$ cat config.mk
export PLATFORM = asap7
export DESIGN_NAME = inst_fetch_unit
export DESIGN_NICKNAME = d
export VERILOG_FILES = /design/src/rtl/instructions_pkg.sv /design/src/rtl/inst_fifo.sv /design/src/rtl/inst_fetch_unit.sv
export SDC_FILE = /design/constraint.sdc
export NUM_CORES = 1
export LEC_CHECK = 0
export ABC_AREA = 1
export BUFFER_PORTS_ARGS = -buffer_cell BUFx2_ASAP7_75t_R
export CAP_MARGIN = 10
export CORE_UTILIZATION = 30
export CORNER = BC
export DETAILED_ROUTE_END_ITERATION = 7
export PLACE_DENSITY = 0.56
export SYNTH_ARGS = -nofsm -noshare
export SYNTH_HDL_FRONTEND = slang
export SYNTH_HIERARCHICAL = 1
export SYNTH_MINIMUM_KEEP_SIZE = 0
export SYNTH_SLANG_ARGS = --single-unit
$ cat constraint.sdc
# times in ps, capacitances in fF
create_clock -name clk -period 580 [get_ports clk]
set_input_delay 0 -clock clk [delete_from_list [all_inputs] [get_ports clk]]
set_output_delay 0 -clock clk [all_outputs]
set_load 3 [all_outputs]
$ cat src/rtl/instructions_pkg.sv
// instructions_pkg: instruction and fetch-stage types shared by fetch and decode
package instructions_pkg;

    localparam int WORD_BYTES = 4;

    typedef enum logic [6:0] {
        OP_LOAD   = 7'b0000011,
        OP_IMM    = 7'b0010011,
        OP_AUIPC  = 7'b0010111,
        OP_STORE  = 7'b0100011,
        OP_REG    = 7'b0110011,
        OP_LUI    = 7'b0110111,
        OP_BRANCH = 7'b1100011,
        OP_JALR   = 7'b1100111,
        OP_JAL    = 7'b1101111,
        OP_SYSTEM = 7'b1110011
    } inst_type_e;

    typedef struct packed {
        logic [11:0] imm;
        logic [4:0]  rs1;
        logic [2:0]  funct3;
        logic [4:0]  rd;
        inst_type_e  opcode;
    } i_type_t;

    typedef struct packed {
        logic [24:0] payload;
        inst_type_e  opcode;
    } instruction_t;

    typedef struct packed {
        logic [31:0]  pc;
        instruction_t inst;
    } fetch_entry_t;

    typedef enum logic [1:0] {
        IDLE,
        FETCH,
        FLUSH
    } fetch_state_e;

    function automatic logic [31:0] align_word(input logic [31:0] a);
        return a & ~32'd3;
    endfunction

endpackage

$ cat src/rtl/inst_fifo.sv
// inst_fifo: synchronous FIFO with flush; push while full is accepted only together with a pop
//   clk, rst_n        clock, asynchronous active-low reset
//   flush_i           empties the FIFO on the next edge (wins over push/pop)
//   push_i, data_i    write side
//   pop_i, data_o     read side; data_o is the head entry
//   full_o, empty_o   status
//   count_o           number of stored entries (0..DEPTH)
module inst_fifo #(
    parameter int WIDTH = 32,
    parameter int DEPTH = 4
) (
    input  logic                     clk,
    input  logic                     rst_n,
    input  logic                     flush_i,
    input  logic                     push_i,
    input  logic [WIDTH-1:0]         data_i,
    input  logic                     pop_i,
    output logic [WIDTH-1:0]         data_o,
    output logic                     full_o,
    output logic                     empty_o,
    output logic [$clog2(DEPTH):0]   count_o
);
    localparam int AW = $clog2(DEPTH);

    logic [WIDTH-1:0] mem_q [DEPTH];
    logic [AW-1:0]    wr_q, rd_q;
    logic [AW:0]      cnt_q;
    logic             do_push, do_pop;

    assign full_o  = cnt_q == (AW+1)'(DEPTH);
    assign empty_o = cnt_q == '0;
    assign count_o = cnt_q;
    assign data_o  = mem_q[rd_q];
    assign do_push = push_i && (!full_o || pop_i);
    assign do_pop  = pop_i && !empty_o;

    always_ff @(posedge clk or negedge rst_n) begin
        if (!rst_n) begin
            wr_q  <= '0;
            rd_q  <= '0;
            cnt_q <= '0;
        end else if (flush_i) begin
            wr_q  <= '0;
            rd_q  <= '0;
            cnt_q <= '0;
        end else begin
            wr_q  <= wr_q + AW'(do_push);
            rd_q  <= rd_q + AW'(do_pop);
            cnt_q <= cnt_q + (AW+1)'(do_push) - (AW+1)'(do_pop);
        end
    end

    // storage needs no reset: reads of empty entries are masked by the user
    always_ff @(posedge clk) begin
        if (do_push) mem_q[wr_q] <= data_i;
    end

endmodule

$ cat src/rtl/inst_fetch_unit.sv
// inst_fetch_unit: sequential-PC fetch stage with credit-based instruction buffer and flush
//   clk, rst_n                          clock, asynchronous active-low reset
//   flush_i, flush_pc_i                 redirect pulse and target (low two bits ignored)
//   imem_req_valid_o/ready_i/addr_o     word read request to instruction memory
//   imem_rsp_valid_i/data_i             in-order read response (valid only)
//   inst_valid_o/ready_i, inst_o, pc_o  {pc, instruction} towards decode
module inst_fetch_unit
    import instructions_pkg::*;
#(
    parameter logic [31:0] RESET_PC   = 32'h0000_0000,
    parameter int          FIFO_DEPTH = 4
) (
    input  logic         clk,
    input  logic         rst_n,
    input  logic         flush_i,
    input  logic [31:0]  flush_pc_i,
    output logic         imem_req_valid_o,
    input  logic         imem_req_ready_i,
    output logic [31:0]  imem_req_addr_o,
    input  logic         imem_rsp_valid_i,
    input  logic [31:0]  imem_rsp_data_i,
    output logic         inst_valid_o,
    input  logic         inst_ready_i,
    output instruction_t inst_o,
    output logic [31:0]  pc_o
);
    localparam int CNT_W  = $clog2(FIFO_DEPTH) + 1;
    // repeated flushes while draining can stack squashed reads beyond FIFO_DEPTH
    localparam int DROP_W = 16;

    fetch_state_e      state_q, state_d;
    logic [31:0]       fetch_pc_q, fetch_pc_d;
    logic [DROP_W-1:0] drop_cnt_q, drop_cnt_d;

    logic [CNT_W-1:0]  pcq_count, ibuf_count;
    logic [CNT_W:0]    in_use;
    logic              pcq_full, pcq_empty, ibuf_full, ibuf_empty;
    logic [31:0]       pcq_head;
    fetch_entry_t      ibuf_din, ibuf_head;
    logic              req_fire, rsp_keep, rsp_drop, inst_fire;

    // credit: each accepted read owns a buffer slot until its instruction is consumed
    assign in_use           = {1'b0, pcq_count} + {1'b0, ibuf_count};
    assign imem_req_valid_o = (state_q != IDLE) && !flush_i && (in_use < (CNT_W+1)'(FIFO_DEPTH));
    assign imem_req_addr_o  = fetch_pc_q;
    assign req_fire         = imem_req_valid_o && imem_req_ready_i;
    assign rsp_drop         = imem_rsp_valid_i && (drop_cnt_q != '0);
    assign rsp_keep         = imem_rsp_valid_i && (drop_cnt_q == '0);
    assign inst_fire        = inst_valid_o && inst_ready_i;
    assign ibuf_din         = '{pc: pcq_head, inst: instruction_t'(imem_rsp_data_i)};

    assign inst_valid_o = !ibuf_empty;
    assign inst_o       = ibuf_empty ? '0 : ibuf_head.inst;
    assign pc_o         = ibuf_empty ? '0 : ibuf_head.pc;

    inst_fifo #(.WIDTH(32), .DEPTH(FIFO_DEPTH)) u_pcq (
        .clk     (clk),
        .rst_n   (rst_n),
        .flush_i (flush_i),
        .push_i  (req_fire),
        .data_i  (fetch_pc_q),
        .pop_i   (rsp_keep),
        .data_o  (pcq_head),
        .full_o  (pcq_full),
        .empty_o (pcq_empty),
        .count_o (pcq_count)
    );

    inst_fifo #(.WIDTH($bits(fetch_entry_t)), .DEPTH(FIFO_DEPTH)) u_ibuf (
        .clk     (clk),
        .rst_n   (rst_n),
        .flush_i (flush_i),
        .push_i  (rsp_keep && !flush_i),
        .data_i  (ibuf_din),
        .pop_i   (inst_fire),
        .data_o  (ibuf_head),
        .full_o  (ibuf_full),
        .empty_o (ibuf_empty),
        .count_o (ibuf_count)
    );

    // on flush every read still tracked in the PC queue becomes a drop; a response
    // arriving in the flush cycle is discarded either way, hence the net -1
    always_comb begin
        fetch_pc_d = flush_i  ? align_word(flush_pc_i)
                   : req_fire ? fetch_pc_q + 32'(WORD_BYTES)
                   : fetch_pc_q;
        drop_cnt_d = flush_i ? drop_cnt_q + DROP_W'(pcq_count) + DROP_W'(req_fire) - DROP_W'(imem_rsp_valid_i)
                   : drop_cnt_q - DROP_W'(rsp_drop);
        state_d    = (state_q == IDLE) ? FETCH : (drop_cnt_d != '0) ? FLUSH : FETCH;
    end

    always_ff @(posedge clk or negedge rst_n) begin
        if (!rst_n) begin
            state_q    <= IDLE;
            fetch_pc_q <= RESET_PC;
            drop_cnt_q <= '0;
        end else begin
            state_q    <= state_d;
            fetch_pc_q <= fetch_pc_d;
            drop_cnt_q <= drop_cnt_d;
        end
    end

    a_rsp_expected: assert property (@(posedge clk) disable iff (!rst_n)
        imem_rsp_valid_i |-> (drop_cnt_q != '0 || !pcq_empty));
    a_pcq_no_overflow: assert property (@(posedge clk) disable iff (!rst_n)
        req_fire |-> !pcq_full);
    a_ibuf_no_overflow: assert property (@(posedge clk) disable iff (!rst_n)
        (rsp_keep && !flush_i) |-> (!ibuf_full || inst_fire));

endmodule

==> results of run 1 <==
final timing paths:
path                                              start  depth (start not counted)                         endpoint
min                                             flush_i                          5  imem_req_addr_o[17]$_DFFE_PN0P_
min reg2reg                u_pcq/mem_q[0][14]$_DFFE_PP_                          2     u_pcq/mem_q[0][14]$_DFFE_PP_
max reg2reg                     drop_cnt_q[4]$_DFF_PN0_                         12    u_ibuf/mem_q[2][25]$_DFFE_PP_
max                             drop_cnt_q[4]$_DFF_PN0_                         12    u_ibuf/mem_q[2][25]$_DFFE_PP_
min in group asynchronous                         rst_n                          9   imem_req_addr_o[7]$_DFFE_PN0P_
max in group asynchronous                         rst_n                          9  imem_req_addr_o[23]$_DFFE_PN0P_
cell usage after synthesis (all sizes together):
library cell  count
NOR2            709
AO21            414
DFFHQN          384
OA21            271
INV             250
NAND2           237
BUF             202
AOI21           176
AND2             98
DFFASRHQN        62
XOR2             40
OAI21            39
AND3             23
AO22             10
AOI22             9
AO221             7
NAND3             6
OR2               6
AND4              4
AO32              4
NOR3              4
FA                3
TIEHI             3
XNOR2             3
OAI22             1
OR4               1
OR5               1
TIELO             1
logic make-up (layout without fill, tap and decap cells):
| kind of cell | Yosys count | count (layout) | share of synthesized area |
|---|---|---|---|
| other | 4 | 72 | 0.000470 |
| AND/OR/NAND/NOR | 1089 | 1089 | 0.284 |
| flip-flops | 446 | 446 | 0.364 |
| buffers and inverters | 452 | 949 | 0.0811 |
| adder cells (fa/ha/maj) | 3 | 3 | 0.00165 |
| XOR/XNOR | 43 | 43 | 0.0185 |
| AO/OA/AOI/OAI | 931 | 931 | 0.251 |
per-stage QoR:
step	hold WS [ps]	instance area [sq um]	setup WS (ps)	utilization
after floorplan	-16.9	375	235	-
after global placement	5.04	381	193	0.309
after detailed placement	5.03	381	190	0.309
after CTS	0.0773	426	173	0.346
after global routing	3.95	426	159	0.346
final	6.10	426	171	0.346
registers in the layout (all words and copies together) (netlist names):
| signal | count |
|---|---|
| u_ibuf/mem_q | 256 |
| u_pcq/mem_q | 128 |
| imem_req_addr_o | 30 |
| drop_cnt_q | 16 |
| u_ibuf/count_o | 3 |
| u_pcq/count_o | 3 |
| state_q | 2 |
| u_ibuf/rd_q | 2 |
| u_ibuf/wr_q | 2 |
| u_pcq/rd_q | 2 |
| u_pcq/wr_q | 2 |
power groups by stage:
stage | logic, W | clock network [W] | registers, W
2_1_floorplan | 0.00112 | 0 | 0.00154
3_3_place_gp | 0.00121 | 0 | 0.00157
3_5_place_dp | 0.00121 | 0 | 0.00157
4_1_cts | 0.00129 | 0.00100 | 0.00153
5_1_grt | 0.00134 | 0.00104 | 0.00154
6_report | 0.00129 | 0.000993 | 0.00153
cell type report:
cell class                      count  area share
Tie cell                           72     0.00739
Inverter                          250      0.0263
Clock buffer                       36      0.0248
Clock inverter                     10     0.00332
Timing Repair Buffer              653       0.115
Tap cell                          326      0.0223
Multi-Input combinational cell   2066       0.484
Sequential cell                   446       0.318
worst max-delay path: cells and delay by family, from the launching register on:
kind            cells  cell delay [ps]
simple gates        7              143
buf+inv             3               74
compound gates      2               46
flops               1               66
layer usage:
layer  global-route usage  vias to the layer above  routed length (um)
M1                      -                    10500                   -
M2                  0.180                    14500                3770
M3                  0.158                      849                4360
M4                 0.0117                      118                 446
M5                0.00906                        0                 161
M6                      0                        0                   0
M7                      0                        -                   0
repair_timing:
action                                 in CTS  in global routing
setup buffers                               0                  0
endpoints found under the hold margin     245                  0
hold buffers                              457                  0
==> impl_summary.log, run 1 <==
INFO  metric result_of_the_run = finished, final reports clean
INFO  metric final_cell_mix = 620 x BUFx2_ASAP7_75t_R, 571 x NOR2x1_ASAP7_75t_R, 414 x AO21x1_ASAP7_75t_R, 384 x DFFHQNx1_ASAP7_75t_R, 271 x OA21x2_ASAP7_75t_R
INFO  metric layout.cells.most_common = BUFx2_ASAP7_75t_R
INFO  metric holdCritPathClass = primary input to flip-flop
INFO  metric grt_first_pass_wirelength = around 13000 um
INFO  metric grt_util_all_layers = 0.0745
INFO  metric setup-tns-final = 0 ps
INFO  metric start_util = 0.301
INFO  metric pwr-share-clk = 0.261
INFO  metric design_power_total = ~0.0038 W
INFO  metric comb_power_share = 0.338
INFO  metric cpMaxStageDelayCell = DFFASRHQNx1_ASAP7_75t_R
INFO  metric ys_types = 38
INFO  metric final_period_minus_worst_setup_slack = slightly above 400 ps
INFO  metric row_count = between 100 and 150
INFO  metric rsz0062_at_grt = no
INFO  metric buffer_type_at_the_clock_tree_root = BUFx8_ASAP7_75t_R
INFO  metric worstPathCellList = NAND2x2 > NOR2x2 > NAND2x2 > NOR2x1 > AND3x1 > INVx1 > AOI21x1 > AND2x4 > BUFx6f > AOI21x1 > NOR2x1 > BUFx2
INFO  metric port_buffers = 163
INFO  metric design.final.nets = about 3.6k
INFO  metric fp.dieArea = 1380 sq um
INFO  metric relative_slew_slack = 0.273
INFO  metric cellInternalPower = about 0.0025 W
INFO  metric drt-wirelength-per-cell = around 2.3 um
INFO  metric ir_drop = 3860 uV
INFO  metric place_hpwl = between 5000 and 6000 um
INFO  metric grt.overflow.total = 0
INFO  metric sw_frac_of_total = 0.335
INFO  metric synth.yosys.seq_area_share = 0.364
INFO  metric multi_input_area = 206 sq um
INFO  metric detailedRoute.firstIterationViolations = 429
INFO  metric critical_path_class = flip-flop to flip-flop
INFO  metric cts.reportedPaths.clkPinSlew = between 10 and 15 ps
INFO  metric via_count = 26.0k
INFO  metric dp.cells = between 3k and 4k
INFO  metric syn-instance-count = around 3k
INFO  metric hold_viol = 0
INFO  metric crit_path_largest_cell_delay = ~66 ps
INFO  metric r2r_slack = ~170 ps
INFO  metric via_per_inst = 6.73
INFO  metric timing.max_cap.violations = 0
INFO  metric ioPinCount = ~170
INFO  metric layout.cells.non_filler = 3859
INFO  metric layout.filler_cells = ~5.9k
INFO  metric cts_h_tree_depth = 1
INFO  metric synth.yosys.warnings = 34
INFO  metric syn-mean-instance-area = around 0.13 sq um
INFO  metric synth_top_cell_area_share = 0.301
INFO  metric flow.area_growth_from_synthesis = 14.6%
INFO  metric post_cts.resized_instances = 0
INFO  metric register_area = ~140 sq um
INFO  metric cellPowerDensity = around 9000 nW/um^2
INFO  metric static_leakage = around 270 nW
INFO  metric ctsLongestPathBuffers = 3
INFO  metric final_max_slew_viol_count = 0
INFO  metric detail_route.first_pass.iterations = 6
INFO  metric worst_setup_path_start_kind = flip-flop
INFO  metric insertedDiodeCount = 0
INFO  metric timing.critical_path.to_type = flip-flop
INFO  metric max_freq = around 2400 MHz
INFO  metric post_synth_instance_area = around 370 sq um
INFO  metric worst-slew-pin-transition = between 200 and 250 ps
INFO  metric pin_count_of_the_biggest_net_entering_global_routing = roughly 130
INFO  metric clk-insertion-delay-late = about 77 ps
INFO  metric crit_arrival = between 400 and 500 ps
INFO  metric die_width = 37.2 um
INFO  metric synth_area_leader_cell = DFFHQNx1_ASAP7_75t_R
INFO  metric seq_power_share = 0.401
INFO  metric tritoncts_clock_tree = built
INFO  metric antenna_violating_nets_post_route = 0
INFO  metric core-area = around 1200 sq um
INFO  metric place.gp.congestion = about 0.54
INFO  metric cp_max_fo = roughly 80
INFO  metric power.switching = about 0.0013 W
INFO  metric detail_route.drc_violations = 0
INFO  metric numCtsBuffers = 25
INFO  metric setup_viol = 0
INFO  metric skew = 8.61 ps
INFO  metric postRouteWirelength = ~8700 um
INFO  metric layout_worst_path_cycle_share = 0.705
INFO  metric clkSinkCount = approximately 450
INFO  metric fp.dieH = 37.2 um
INFO  metric drive_above_1_share = 0.365
INFO  metric synth_seq_cells = between 400 and 500
INFO  metric ys_top_cells_by_area = DFFHQNx1_ASAP7_75t_R 30%, NOR2x1_ASAP7_75t_R 13%, AO21x1_ASAP7_75t_R 9.7%
INFO  metric worst_ep_required_time = about 650 ps
INFO  metric grt_pass1_vias = around 25k
Power figures use the tool's default switching activity.
==> run 2: changes to the inputs <==
Settings changed: PLACE_DENSITY 0.56 to 0.58.
Clock period 580 ps to 370 ps, I/O delays scaled along.
==> run 2 against run 1 <==
  * Critical path depth grew 6
  * Sequential share of layout area down 0.34 points
  * Critical path type unchanged
  * Non-clock buffer count rose by 45
  * Largest power group unchanged
  * Final cell count up 1.2%
  * Highest routed layer unchanged
  * Via count grew 0.78%
==> impl_summary.log, run 2 (synthesis results as in run 1) <==
INFO  metric row_count = 130
INFO  metric start_util = 0.301
INFO  metric holdCritStartpoint = flush_pc_i[27]
INFO  metric holdCritPathClass = primary input to flip-flop
INFO  metric cp_max_fo = 5
INFO  metric placedInstanceArea = 386 sq um
INFO  metric r2r_slack = 27 ps
INFO  metric setup-tns-final = 0 ps
INFO  metric ioPinCount = 168
INFO  metric cts.reportedPaths.clkPinSlew = around 15 ps
INFO  metric ctsLongestPathBuffers = 3
INFO  metric pin_count_of_the_biggest_net_entering_global_routing = 131
INFO  metric via_per_inst = 6.71
INFO  metric fin_area = about 430 sq um
INFO  metric registers.top_by_ff_count = u_ibuf/mem_q
INFO  metric crit_arrival = ~400 ps
INFO  metric via_count = approximately 26k
INFO  metric grt_first_pass_wirelength = approximately 13000 um
INFO  metric setup_viol = 0
INFO  metric skew = between 10 and 15 ps
INFO  metric port_buffers = 163
INFO  metric fp.dieH = around 37 um
INFO  metric numCtsBuffers = 25
INFO  metric hold_viol = 0
INFO  metric tritoncts_clock_tree = built
INFO  metric postRouteWirelength = ~8700 um
INFO  metric drt-wirelength-per-cell = ~2.2 um
INFO  metric detail_route.drc_violations = 0
INFO  metric max_freq = a little under 3000 MHz
INFO  metric static_leakage = around 270 nW
INFO  metric flow.area_growth_from_synthesis = 15.9%
INFO  metric detailedRoute.firstIterationViolations = 380
INFO  metric ir_drop = just under 6000 uV
INFO  metric final_max_slew_viol_count = 0
INFO  metric final_period_minus_worst_setup_slack = 343 ps
INFO  metric drive_above_1_share = 0.373
INFO  metric design_power_total = 0.00595 W
INFO  metric final_cell_mix = 627 x BUFx2_ASAP7_75t_R, 571 x NOR2x1_ASAP7_75t_R, 414 x AO21x1_ASAP7_75t_R, 384 x DFFHQNx1_ASAP7_75t_R, 271 x OA21x2_ASAP7_75t_R
INFO  metric worst_ep_required_time = approximately 430 ps
INFO  metric detail_route.first_pass.iterations = 4
INFO  metric place.gp.congestion = 0.537
INFO  metric timing.hold.worst_endpoint = imem_req_addr_o[27]$_DFFE_PN0P_
INFO  metric layout.cells.most_common = BUFx2_ASAP7_75t_R
INFO  metric worst_setup_path_start_kind = flip-flop
INFO  metric design.final.nets = about 3.6k
INFO  metric buffer_type_at_the_clock_tree_root = BUFx8_ASAP7_75t_R
INFO  metric cts_h_tree_depth = 1
INFO  metric relative_slew_slack = 0.413
INFO  metric grt_util_all_layers = 0.0745
INFO  metric layout_worst_path_cycle_share = 0.926
INFO  metric multi_input_area = 206 sq um
INFO  metric timing.max_cap.violations = 0
INFO  metric cellPowerDensity = 13800 nW/um^2
INFO  metric fp.dieArea = 1380 sq um
INFO  metric worst-slew-pin-transition = around 190 ps
INFO  metric clkSinkCount = 446
INFO  metric layout.filler_cells = 5957
INFO  metric place_hpwl = roughly 5300 um
INFO  metric reg2regPathDepth = 18
INFO  metric utilization_after_layout = 0.349
INFO  metric result_of_the_run = finished, final reports clean
INFO  metric grt.overflow.total = 0
INFO  metric antenna_violating_nets_post_route = 0
INFO  metric worst_r2r_endpoint = state_q[1]$_DFF_PN0_
INFO  metric grt_pass1_vias = about 25k
INFO  metric core-area = about 1200 sq um
INFO  metric worst_r2r_startpoint = u_pcq/count_o[1]$_DFF_PN0_
INFO  metric largest_register_ffs = approximately 260
INFO  metric timing.critical_path.to_type = flip-flop
INFO  metric timing.hold.worst_path_depth = 9
INFO  metric clk-insertion-delay-late = ~80 ps
INFO  metric die_width = 37.2 um
INFO  metric rsz0062_at_grt = no
INFO  metric critical_path_class = flip-flop to flip-flop
INFO  metric register_area = 135 sq um
INFO  metric insertedDiodeCount = 0
## run 2: final cells by class
| cell class | instances | area share |
|---|---|---|
| Multi-Input combinational cell | 2066 | 0.478 |
| Sequential cell | 446 | 0.314 |
| Timing Repair Buffer | 698 | 0.124 |
| Inverter | 250 | 0.0260 |
| Clock buffer | 39 | 0.0243 |
| Tap cell | 326 | 0.0221 |
| Tie cell | 72 | 0.00731 |
| Clock inverter | 7 | 0.00318 |
## run 2: where the power goes
part / internal, W / switching (W)
Combinational: 0.000968 / 0.00109
Sequential: 0.00218 / 0.000196
Clock: 0.000818 / 0.000700
Total: 0.00397 / 0.00199
## run 2: worst max-delay path: stages (launching register included)
cell	delay, ps
DFFASRHQNx1_ASAP7_75t_R	43
INVx1_ASAP7_75t_R	16
NOR2x1_ASAP7_75t_R	12
OAI21x1_ASAP7_75t_R	18
NOR2x2_ASAP7_75t_R	16
NAND3x1_ASAP7_75t_R	18
OAI21x1_ASAP7_75t_R	17
FAx1_ASAP7_75t_R	25
AOI21x1_ASAP7_75t_R	15
OAI21x1_ASAP7_75t_R	20
OAI21x1_ASAP7_75t_R	16
AOI21x1_ASAP7_75t_R	12
XOR2x2_ASAP7_75t_R	25
AOI21x1_ASAP7_75t_R	12
NAND2x1_ASAP7_75t_R	17
NOR2x1_ASAP7_75t_R	10
NAND2x1_ASAP7_75t_R	10
NOR2x1_ASAP7_75t_R	10
AOI21x1_ASAP7_75t_R	9
## run 2: worst max path at each step
stage / startpoint / to / depth (start not counted)
4_1_cts: u_pcq/count_o[1]$_DFF_PN0_ / state_q[1]$_DFF_PN0_ / 18
2_1_floorplan: u_pcq/count_o[1]$_DFF_PN0_ / state_q[1]$_DFF_PN0_ / 18
5_1_grt: u_pcq/count_o[1]$_DFF_PN0_ / state_q[1]$_DFF_PN0_ / 18
3_5_place_dp: u_pcq/count_o[1]$_DFF_PN0_ / state_q[1]$_DFF_PN0_ / 18
6_report: u_pcq/count_o[1]$_DFF_PN0_ / state_q[1]$_DFF_PN0_ / 18
3_3_place_gp: u_pcq/count_o[1]$_DFF_PN0_ / state_q[1]$_DFF_PN0_ / 18
## run 2: repair_timing
item,CTS,global route
gates resized for setup,0,0
setup buffers,0,0
hold endpoints to repair,247,0
hold buffers,462,0
## run 2: metal layers
metal | wire (um) | vias up | track usage | part of all wire
M7 | 0 | - | 0 | 0
M6 | 0 | 0 | 0 | 0
M5 | 127 | 0 | 0.00763 | 0.015
M4 | 433 | 112 | 0.0107 | 0.050
M3 | 4350 | 881 | 0.157 | 0.50
M2 | 3830 | 14600 | 0.183 | 0.44
M1 | - | 10600 | - | -
## run 2: through the flow
step                      hold slack [ps]  worst slack [ps]  std cells
after floorplan                     -16.9              24.7       3036
after global placement               14.1              32.1       3396
after detailed placement             14.1              31.4       3396
after CTS                          0.0728              28.0       3904
after global routing                 3.34              10.2       3904
final                                7.77              27.3       3904
